--- config.mk ---
export PLATFORM = ihp-sg13g2
export DESIGN_NAME = bf_prog_loader
export DESIGN_NICKNAME = d
export VERILOG_FILES = /design/src/rtl/bf_pkg.sv /design/src/rtl/bf_char_encoder.sv /design/src/rtl/bf_prog_loader.sv
export SDC_FILE = /design/constraint.sdc
export NUM_CORES = 1
export LEC_CHECK = 0
export ABC_AREA = 1
export BUFFER_PORTS_ARGS = -buffer_cell sg13g2_buf_2
export CORE_ASPECT_RATIO = 1.2
export CORE_UTILIZATION = 42
export DETAILED_ROUTE_END_ITERATION = 10
export PLACE_DENSITY = 0.67
export SLEW_MARGIN = 0
export SYNTH_ARGS = -nofsm -noshare
export SYNTH_HDL_FRONTEND = slang
export SYNTH_SLANG_ARGS = --single-unit
export TNS_END_PERCENT = 1
--- constraint.sdc ---
create_clock -name i_clock -period 1.4 [get_ports i_clock]
set_clock_uncertainty 0.05 [all_clocks]
set_input_delay 0 -clock i_clock [delete_from_list [all_inputs] [get_ports i_clock]]
set_output_delay 0 -clock i_clock [all_outputs]
set_load 0.1 [all_outputs]
--- src/rtl/bf_pkg.sv ---
// bf_pkg: shared constants for the brainhack program loader.
//   - 3-bit opcode encoding written into program memory
//   - abort cause codes reported on o_error_code
//   - loader FSM state encodings
//   - ASCII values of the instruction characters
package bf_pkg;

    localparam logic [2:0] OP_HALT  = 3'b000;
    localparam logic [2:0] OP_INC   = 3'b011;
    localparam logic [2:0] OP_DEC   = 3'b010;
    localparam logic [2:0] OP_RIGHT = 3'b101;
    localparam logic [2:0] OP_LEFT  = 3'b100;
    localparam logic [2:0] OP_OPEN  = 3'b111;
    localparam logic [2:0] OP_CLOSE = 3'b110;

    localparam logic [2:0] ERR_NONE      = 3'd0;
    localparam logic [2:0] ERR_UNMATCHED = 3'd1;
    localparam logic [2:0] ERR_DEPTH     = 3'd2;
    localparam logic [2:0] ERR_LENGTH    = 3'd3;
    localparam logic [2:0] ERR_UNCLOSED  = 3'd4;

    localparam logic [1:0] ST_LOAD = 2'd0;
    localparam logic [1:0] ST_TERM = 2'd1;
    localparam logic [1:0] ST_DONE = 2'd2;
    localparam logic [1:0] ST_ERR  = 2'd3;

    localparam logic [7:0] CH_INC   = 8'h2B;  // '+'
    localparam logic [7:0] CH_DEC   = 8'h2D;  // '-'
    localparam logic [7:0] CH_RIGHT = 8'h3E;  // '>'
    localparam logic [7:0] CH_LEFT  = 8'h3C;  // '<'
    localparam logic [7:0] CH_OPEN  = 8'h5B;  // '['
    localparam logic [7:0] CH_CLOSE = 8'h5D;  // ']'

endpackage

--- src/rtl/bf_char_encoder.sv ---
// bf_char_encoder: combinational ASCII to opcode translation.
//   byte_data : source character
//   is_op     : character is one of the six instruction characters
//   opcode    : encoded opcode (OP_HALT when is_op is low)
module bf_char_encoder
    import bf_pkg::*;
(
    input  logic [7:0] byte_data,
    output logic       is_op,
    output logic [2:0] opcode
);

    always_comb begin
        is_op  = 1'b1;
        opcode = OP_HALT;
        case (byte_data)
            CH_INC:   opcode = OP_INC;
            CH_DEC:   opcode = OP_DEC;
            CH_RIGHT: opcode = OP_RIGHT;
            CH_LEFT:  opcode = OP_LEFT;
            CH_OPEN:  opcode = OP_OPEN;
            CH_CLOSE: opcode = OP_CLOSE;
            default:  is_op  = 1'b0;
        endcase
    end

endmodule

--- src/rtl/bf_prog_loader.sv ---
// bf_prog_loader: filters a Brainfuck source byte stream, writes encoded
// opcodes sequentially into program memory, checks bracket balance and
// releases the core reset once a well-formed program is terminated.
//
// Ports:
//   i_clock, i_reset           clock, synchronous active-high reset
//   i_byte_data/valid          source byte stream
//   o_byte_ready               high while loading (1 byte/cycle)
//   o_prgmem_we/addr/data      program memory write port (one-cycle pulses)
//   o_core_reset               held high until the load completes
//   o_done / o_error           sticky completion / abort flags
//   o_error_code               abort cause (bf_pkg ERR_*)
//   o_length                   opcodes written, HALT excluded
//
// state | meaning
// ------+-----------------------------------------------------------
// LOAD  | accepting bytes, writing opcodes, tracking bracket depth
// TERM  | HALT write pulse is on the bus this cycle
// DONE  | program loaded, core released, input ignored until reset
// ERR   | load aborted, cause held on o_error_code
module bf_prog_loader
    import bf_pkg::*;
#(
    parameter int         PRG_ADDR_W  = 8,
    parameter int         INSTR_W     = 3,
    parameter int         MAX_DEPTH_W = 4,
    parameter logic [7:0] END_CHAR    = 8'h21
) (
    input  logic                  i_clock,
    input  logic                  i_reset,
    input  logic [7:0]            i_byte_data,
    input  logic                  i_byte_valid,
    output logic                  o_byte_ready,
    output logic                  o_prgmem_we,
    output logic [PRG_ADDR_W-1:0] o_prgmem_addr,
    output logic [INSTR_W-1:0]    o_prgmem_data,
    output logic                  o_core_reset,
    output logic                  o_done,
    output logic                  o_error,
    output logic [2:0]            o_error_code,
    output logic [PRG_ADDR_W-1:0] o_length
);

    logic [1:0]             state;
    logic [PRG_ADDR_W-1:0]  wr_ptr;
    logic [MAX_DEPTH_W-1:0] depth;
    logic [2:0]             err_code;
    logic                   enc_is_op;
    logic [2:0]             enc_op;
    logic                   accept;
    logic                   ptr_full;
    logic                   depth_full;
    logic                   depth_zero;

    bf_char_encoder u_enc (
        .byte_data (i_byte_data),
        .is_op     (enc_is_op),
        .opcode    (enc_op)
    );

    assign o_byte_ready = (state == ST_LOAD);
    assign accept       = o_byte_ready && i_byte_valid;

    // The last memory slot is kept free so a HALT always fits.
    assign ptr_full   = (wr_ptr == {PRG_ADDR_W{1'b1}});
    assign depth_full = (depth == {MAX_DEPTH_W{1'b1}});
    assign depth_zero = (depth == '0);

    assign o_done       = (state == ST_DONE);
    assign o_error      = (state == ST_ERR);
    assign o_core_reset = (state != ST_DONE);
    assign o_error_code = err_code;
    // Every successful opcode write advances wr_ptr, so it is the length.
    assign o_length     = wr_ptr;

    always_ff @(posedge i_clock) begin
        if (i_reset) begin
            state         <= ST_LOAD;
            wr_ptr        <= '0;
            depth         <= '0;
            err_code      <= ERR_NONE;
            o_prgmem_we   <= 1'b0;
            o_prgmem_addr <= '0;
            o_prgmem_data <= '0;
        end else begin
            o_prgmem_we <= 1'b0;
            case (state)
                ST_LOAD: begin
                    if (accept) begin
                        if (enc_is_op) begin
                            if (enc_op == OP_CLOSE && depth_zero) begin
                                err_code <= ERR_UNMATCHED;
                                state    <= ST_ERR;
                            end else if (enc_op == OP_OPEN && depth_full) begin
                                err_code <= ERR_DEPTH;
                                state    <= ST_ERR;
                            end else if (ptr_full) begin
                                err_code <= ERR_LENGTH;
                                state    <= ST_ERR;
                            end else begin
                                o_prgmem_we   <= 1'b1;
                                o_prgmem_addr <= wr_ptr;
                                o_prgmem_data <= INSTR_W'(enc_op);
                                wr_ptr        <= wr_ptr + PRG_ADDR_W'(1);
                                if (enc_op == OP_OPEN)
                                    depth <= depth + MAX_DEPTH_W'(1);
                                else if (enc_op == OP_CLOSE)
                                    depth <= depth - MAX_DEPTH_W'(1);
                            end
                        end else if (i_byte_data == END_CHAR) begin
                            if (!depth_zero) begin
                                err_code <= ERR_UNCLOSED;
                                state    <= ST_ERR;
                            end else begin
                                // HALT pulse appears during TERM; wr_ptr stays
                                // put so o_length excludes the terminator.
                                o_prgmem_we   <= 1'b1;
                                o_prgmem_addr <= wr_ptr;
                                o_prgmem_data <= INSTR_W'(OP_HALT);
                                state         <= ST_TERM;
                            end
                        end
                    end
                end
                ST_TERM: state <= ST_DONE;
                default: state <= state;
            endcase
        end
    end

endmodule

# Word level (Yosys, flattened, before mapping)
# Index checks and enable logic that the tools add are counted.
# totals
ff_bits	29
output_inout_bits	27
elab_cells	90
# classes
n_addsub	3
n_eq_ne	23
n_mux	36
bitwise_logic	5
n_reduce_logical	16
# ops
cell	count
2-to-1 mux 8 bit	6
== test 8 x 6 -> 1 bit, second input constant	5
2-to-1 mux 3 bit	12
one-hot mux 3 bit (6 select lines)	1
== test 8 x 7 -> 1 bit, second input constant	2
2-to-1 mux 2 bit	7
AND reduction 7 bit	2
inequality test 2 bit, second input constant	5
adder 8 x 1 -> 8 bit, second input constant	1
== test 8 bit, second input constant	1
2-to-1 mux 4 bit	2
nonzero test 2 bit	4
2-to-1 mux 1 bit	7
== test 3 bit, second input constant	2
AND reduction 6 bit	1
OR reduction 6 bit	1
inequality test 5 x 2 -> 1 bit, second input constant	1
inverter 1 bit	5
AND reduction 5 bit	1
adder 4 x 1 -> 4 bit, second input constant	1
== test 2 bit, second input constant	2
== test 4 bit, second input constant	1
logical NOT 4 bit	1
inequality test 4 x 1 -> 1 bit, second input constant	1
other kinds (9)	11

# Logic depth before layout (Yosys ltp)
# Gate-level depths: netlist (run 1).
# depth
word_depth	9
mapped_depth	12
ltp_nobuf	12

# Modules after synthesis
# Synthesis (run 1) repeated with hierarchy kept, for this count alone.
# unflattened
cells_unflattened	236
hier_area_um2	3293.1
# by_module_without_submodules
mod	n_inst	cells_per_inst	area_per_inst_um2	seq_area_each_um2
bf_prog_loader	1	205	3013.7	1420.7
bf_char_encoder	1	31	279.4	0.0

# Worst setup path after synthesis (run 1)
# No wires, ideal clock.
# synth_path
kind	flip-flop to output port
start	register state[1]
end	output o_core_reset
arrival_time_ns	1.483
setup_slack_ns	-0.133
stages_incl_launch_ff	4
path_buffers	0
cell_sequence	dfrbpq_1 inv_1 nor2_1 inv_1
# synth_between
elab_chain_len	1
# synth_lines
element	line_no	source
start: declaration	bf_prog_loader.sv:44	logic [1:0] state;
start signal: assignment	bf_prog_loader.sv:126	default: state <= state;
inequality test 2 bit	bf_prog_loader.sv:71	assign o_core_reset = (state != ST_DONE);
end: declaration	bf_prog_loader.sv:37	output logic o_core_reset,
# No other way between the ends.

# Final worst setup path (run 1)
# layout_path
start	register wr_ptr[0] (netlist: o_length[0])
end	register o_prgmem_addr[1]
# layout_between
elab_chain_len	3
# layout_lines
element	line_no	source
start: declaration	bf_prog_loader.sv:45	logic [PRG_ADDR_W-1:0] wr_ptr;
start signal: assignment	bf_prog_loader.sv:104	wr_ptr <= wr_ptr + PRG_ADDR_W'(1);
== test 8 bit	bf_prog_loader.sv:65	assign ptr_full = (wr_ptr == {PRG_ADDR_W{1'b1}});
inequality test 2 bit (no source line)	-	
AND reduction 7 bit (no source line)	-	
end signal: assignment	bf_prog_loader.sv:102	o_prgmem_addr <= wr_ptr;
end signal: assignment	bf_prog_loader.sv:118	o_prgmem_addr <= wr_ptr;
end: declaration	bf_prog_loader.sv:35	output logic [PRG_ADDR_W-1:0] o_prgmem_addr,
# No other way between the ends.
# A chain may end at the register's enable or synchronous reset.

==> impl_metrics.env, run 1 <==
export IMPL_status="complete, no violations"
export IMPL_regArea_sq_um=1430
export IMPL_rsz0062_at_grt="no"
export IMPL_multi_input_area_sq_um=1700
export IMPL_fillers=494
export IMPL_seqPwrFrac_pct=67.2
export IMPL_synthCells=261
export IMPL_grt_max_degree=9
export IMPL_wl_per_cell_um=17.0
export IMPL_p_switching_mw=0.282
export IMPL_htreeDepth=3
export IMPL_yosysWarnings=1
export IMPL_insertion_delay_ps=220
export IMPL_dp_hpwl_um=4920
export IMPL_antenna_found_initial=0
export IMPL_cts_buffers=9
export IMPL_gp_congestion=0.476
export IMPL_layout_worst_path_cycle_share_pct=91.6
export IMPL_num_vias=1662
export IMPL_die_w_um=117
export IMPL_first_pass_iters=4
export IMPL_post_route_util_pct=53.8
export IMPL_period_needed_ps=1280
export IMPL_insertedDiodeCount=0
export IMPL_grtUsageTotal_pct=5.48
export IMPL_fin_area_sq_um=4170
export IMPL_setup_viol=0
export IMPL_final_common_cell="nand2_1"
export IMPL_route_metal4_wl_um=56
export IMPL_syn_cell_area_sq_um=3430
export IMPL_worstPathRequired_ps=1450
export IMPL_nNetsFinal=359
export IMPL_cap_violations=0
export IMPL_hp_start="i_reset"
export IMPL_tap_cells=0
export IMPL_max_clock_path_buffers=2
export IMPL_startpoint="o_length[0]"
export IMPL_die_area_sq_um=15700
export IMPL_cts_sinks=29
export IMPL_power_density_nw_per_um2=402
export IMPL_endpoint_kind="flip-flop"
export IMPL_io_buffer_count=37
export IMPL_cp_data_arrival_time_ps=1330
export IMPL_ff2ff_path_depth=12
export IMPL_fmax_ghz=0.780
export IMPL_critical_path_class="flip-flop to flip-flop"
export IMPL_drc=0
export IMPL_maxSlewViolCount=0
export IMPL_leakage_nw=235
export IMPL_routed_wl_um=5950
export IMPL_drive_gt1_share_pct=30.1
export IMPL_worst_pin_slew_ps=223
export IMPL_yosysUniqueCellTypes=26
export IMPL_rows=25
export IMPL_worstReg2RegEnd="o_prgmem_addr[1]"
export IMPL_cts_root_buffer="buf_4"
export IMPL_initial_core_util_pct=44.2
export IMPL_die_y_um=134
export IMPL_hold_end="depth[3]"
export IMPL_wl_metal2_um=3490
export IMPL_area_growth_pct=21.8
export IMPL_drt_iter0_markers=93
export IMPL_combPwrFrac_pct=6.0
export IMPL_via_per_inst=4.76
export IMPL_core_area_sq_um=7760
export IMPL_holdWs_ps=26.2
export IMPL_hold_violations=0
export IMPL_switching_share_pct=16.8
export IMPL_avgSynthCellArea_sq_um=13.1
export IMPL_hold_path_class="primary input to flip-flop"
export IMPL_yosysSeqAreaShare_pct=41.5
export IMPL_grt_pass1_wl_um=9510
export IMPL_drtAntennaViolNets=0
export IMPL_ys_ff_latch=29
export IMPL_crit_fanout=6
export IMPL_r2r_setup_slack_ps=120
export IMPL_grt_pass1_vias=1659
export IMPL_place_area_sq_um=3990
export IMPL_reg2reg_from="o_length[0]"
export IMPL_drv_fanout=0
export IMPL_relSlewSlack_pct=91.1
export IMPL_tritoncts="built"
export IMPL_min_path_cells=4
export IMPL_path_clk_slew_ps=40
export IMPL_clock_power_share_pct=26.8
export IMPL_pin_count=38
export IMPL_layout_common_cells="45 x nand2_1, 39 x buf_2, 38 x nor2_1"
export IMPL_wl_metal3_um=2400
export IMPL_peakVddDrop_mv=5.31
export IMPL_startpoint_type="flip-flop"
export IMPL_grt_overflow=0
export IMPL_highest_layer="Metal4"
export IMPL_p_int_mw=1.40
==> power by group through the flow <==
stage / logic, mW / clock network (mW) / registers, mW
after floorplan: 0.0566 / 0 / 1.16
after global placement: 0.0982 / 0 / 1.14
after detailed placement: 0.0991 / 0 / 1.14
after CTS: 0.0994 / 0.464 / 1.13
after global routing: 0.111 / 0.496 / 1.13
final: 0.100 / 0.450 / 1.13
==> critical path: stages, from the launching register on <==
cell	delay [ps]
dfrbpq_2	210
nand2_2	80
nor2_2	60
nand3_1	130
nor2b_2	80
inv_2	40
nand2_2	50
o21ai_1	80
buf_2	120
buf_2	90
nand3b_1	50
nand2_1	70
nor2_2	50
==> registers in the layout, summed over array words and instances (netlist names) <==
| signal | count |
|---|---|
| o_error_code | 3 |
| o_prgmem_addr | 8 |
| o_prgmem_data | 3 |
| o_prgmem_we | 1 |
| o_length | 8 |
| depth | 4 |
| state | 2 |
==> metal layers <==
metal,vias up,GRT usage (%)
Metal1,969,-
Metal2,684,15.0
Metal3,9,7.92
Metal5,-,0
Metal4,0,0
==> synthesized netlist by cell type (all sizes together) <==
library cell	count	area (sq um)
a22oi	1	10.8
o21ai	2	18.1
and2	1	9.07
inv	36	220
tiehi	1	7.26
nand4	1	10.9
nand3	19	172
nand2	61	501
nor2	64	559
nor3	7	63.5
buf	5	74.4
nand2b	5	56.2
nor2b	9	88.9
a21oi	13	118
nand3b	3	38.1
xnor2	4	58.1
dfrbpq	29	1420
==> worst max path at each step <==
stage	end	slack [ps]
floorplan	o_prgmem_addr[2]	-100
global placement	o_prgmem_addr[4]	70
detailed placement	o_prgmem_addr[1]	50
CTS	o_prgmem_addr[1]	30
global route	o_prgmem_addr[3]	10
finish	o_prgmem_addr[1]	120
==> cell type report <==
cell class | instances | share of cell area (%)
Multi-Input combinational cell | 190 | 40.8
Sequential cell | 29 | 34.2
Timing Repair Buffer | 53 | 11.1
Inverter | 36 | 5.35
Tie cell | 29 | 5.04
Clock buffer | 9 | 3.13
Clock inverter | 3 | 0.391
==> kinds of logic after synthesis <==
family / count (synthesis) / synth area share, %
and+or+nand+nor: 170 / 43.8
DFF: 29 / 41.5
buffers and inverters: 41 / 8.58
xor gates and xnor gates: 4 / 1.69
AOI/OAI and AO/OA: 16 / 4.29
other: 1 / 0.212
==> timing repair <==
item | 4_1_cts | 5_1_grt
setup buffers | 0 | 4
hold buffers | 0 | 0
gates resized for setup | 0 | 5
endpoints found under the setup margin | 0 | 4
endpoints found under the hold margin | 0 | 0
==> per-stage QoR <==
stage | worst slack, ps | setup TNS, ps | std cells | power (mW)
finish | 117 | 0 | 349 | 1.68
global route | 14.6 | 0 | 349 | 1.74
CTS | 26.6 | 0 | 345 | 1.69
detailed placement | 46.8 | 0 | 333 | 1.24
global placement | 68.1 | 0 | 333 | 1.24
floorplan | -102 | -1560 | 289 | 1.21
Note: power is estimated with default switching activity, not from simulation.
==> run 2, diff against run 1 <==
- CORE_MARGIN: not set -> 22
==> impl_metrics.env, run 2 (synthesis gave the netlist of run 1 again) <==
export IMPL_status="complete, no violations"
export IMPL_io_buffer_count=37
export IMPL_tritoncts="built"
export IMPL_grtUsageTotal_pct=4.95
export IMPL_grt_pass1_wl_um=9680
export IMPL_period_needed_ps=1280
export IMPL_layout_common_cells="45 x nand2_1, 39 x buf_2, 38 x nor2_1"
export IMPL_grt_util_metal4_pct=0
export IMPL_slowest_stage="dfrbpq_1"
export IMPL_post_route_util_pct=53.6
export IMPL_endpoint_kind="flip-flop"
export IMPL_area_growth_pct=21.3
export IMPL_pin_count=38
export IMPL_num_vias=1670
export IMPL_cpPeakStageDelay_ps=220
export IMPL_crit_chain="inv_1, nor2_2, nand3_1, nor2b_2, inv_2, nand2_2, o21ai_1, nand2_2, inv_8, buf_4, nor2_2, nor2_2"
export IMPL_grt_busiest_layer="Metal2"
export IMPL_via_per_inst=4.83
export IMPL_htreeDepth=3
export IMPL_worst_pin_slew_ps=221
export IMPL_core_area_sq_um=7760
export IMPL_hold_path_class="primary input to flip-flop"
export IMPL_grtUsagemetal2_pct=13.2
export IMPL_leakage_nw=237
export IMPL_crit_top_cell="nor2_2"
export IMPL_setup_viol=0
export IMPL_dp_hpwl_um=5100
export IMPL_peakVddDrop_mv=14.2
export IMPL_die_w_um=126
export IMPL_drt_iter0_markers=72
export IMPL_layout_setup_ws_ps=118
export IMPL_relSlewSlack_pct=91.2
export IMPL_crit_fanout=8
export IMPL_fin_cells=346
export IMPL_cap_violations=0
export IMPL_wl_per_cell_um=17.6
export IMPL_critical_path_class="flip-flop to flip-flop"
export IMPL_layout_worst_path_cycle_share_pct=91.6
export IMPL_routed_wl_um=6100
export IMPL_rows=25
export IMPL_grt_use_metal3_pct=7.36
export IMPL_drv_fanout=0
export IMPL_initial_core_util_pct=44.2
export IMPL_total_power_mw=1.67
export IMPL_grt_max_degree=9
export IMPL_cp_data_arrival_time_ps=1340
export IMPL_drc=0
export IMPL_fmax_ghz=0.780
export IMPL_die_y_um=143
export IMPL_drtAntennaViolNets=0
export IMPL_insertedDiodeCount=0
export IMPL_max_clock_path_buffers=2
export IMPL_cts_sinks=29
export IMPL_startpoint_type="flip-flop"
export IMPL_worstPathRequired_ps=1460
export IMPL_tns_ps=0
export IMPL_grt_overflow=0
export IMPL_dp_cells=332
export IMPL_gp_congestion=0.491
export IMPL_cts_buffers=9
export IMPL_tap_cells=0
export IMPL_drive_gt1_share_pct=30.1
export IMPL_path_clk_slew_ps=40
export IMPL_power_density_nw_per_um2=403
export IMPL_nNetsFinal=356
export IMPL_hold_violations=0
export IMPL_first_pass_iters=4
export IMPL_cts_root_buffer="buf_4"
export IMPL_final_common_cell="nand2_1"
export IMPL_pre_cts_slack_ps=112
export IMPL_grt_pass1_vias=1706
export IMPL_insertion_delay_ps=220
export IMPL_maxSlewViolCount=0
export IMPL_die_area_sq_um=18100
export IMPL_rsz0062_at_grt="no"
export IMPL_antenna_found_initial=0
[run 2: cell types whose count changed in the layout (fill, tap and decap cells not counted), sizes merged]
cell / before / now
buf: 62 / 59
[run 2: path summary, 6_finish.rpt]
check / depth (start not counted) / start / slack [ps] / endpoint
max reg2reg: 12 / o_length[2] / 120 / o_prgmem_addr[6]
min: 4 / i_reset / 30 / o_length[5]
min reg2reg: 2 / o_error_code[0] / 260 / o_error_code[0]
max: 12 / o_length[2] / 120 / o_prgmem_addr[6]
[run 2: routing by layer]
metal	share of wire, %	routed length, um
Metal2	59	3580
Metal3	40	2460
Metal4	1.1	65
Metal5	0	0
[run 2: final cells by class]
class	count	area, sq um
Sequential cell	29	1420
Fill cell	478	3600
Inverter	36	221
Timing Repair Buffer	50	448
Multi-Input combinational cell	190	1700
Clock buffer	9	131
Tie cell	29	210
Clock inverter	3	16.3
[run 2: timing repair]
action | 4_1_cts | 5_1_grt
hold buffers | 0 | 0
endpoints found under the setup margin | 0 | 10
gates resized for setup | 0 | 4
setup buffers | 0 | 3
[run 2: report_power, final]
part	total, mW	switching [mW]	internal (mW)
logic	0.100	0.0707	0.0296
clock network	0.446	0.205	0.241
registers	1.13	0.00205	1.13
total	1.67	0.277	1.40
[run 2: per-stage QoR]
stage / area (sq um) / hold slack, ps
3_5_place_dp: 3980 / 249
6_report: 4150 / 32.3
4_1_cts: 4130 / 22.9
5_1_grt: 4150 / 37.3
2_1_floorplan: 3630 / 2.72
3_3_place_gp: 3980 / 243
[run 2: worst max-delay path: cells and delay by family, from the launching register on]
family,cells,cell delay [ps]
AOI/OAI and AO/OA,1,110
buffers and inverters,4,270
DFF,1,220
and+or+nand+nor,7,530
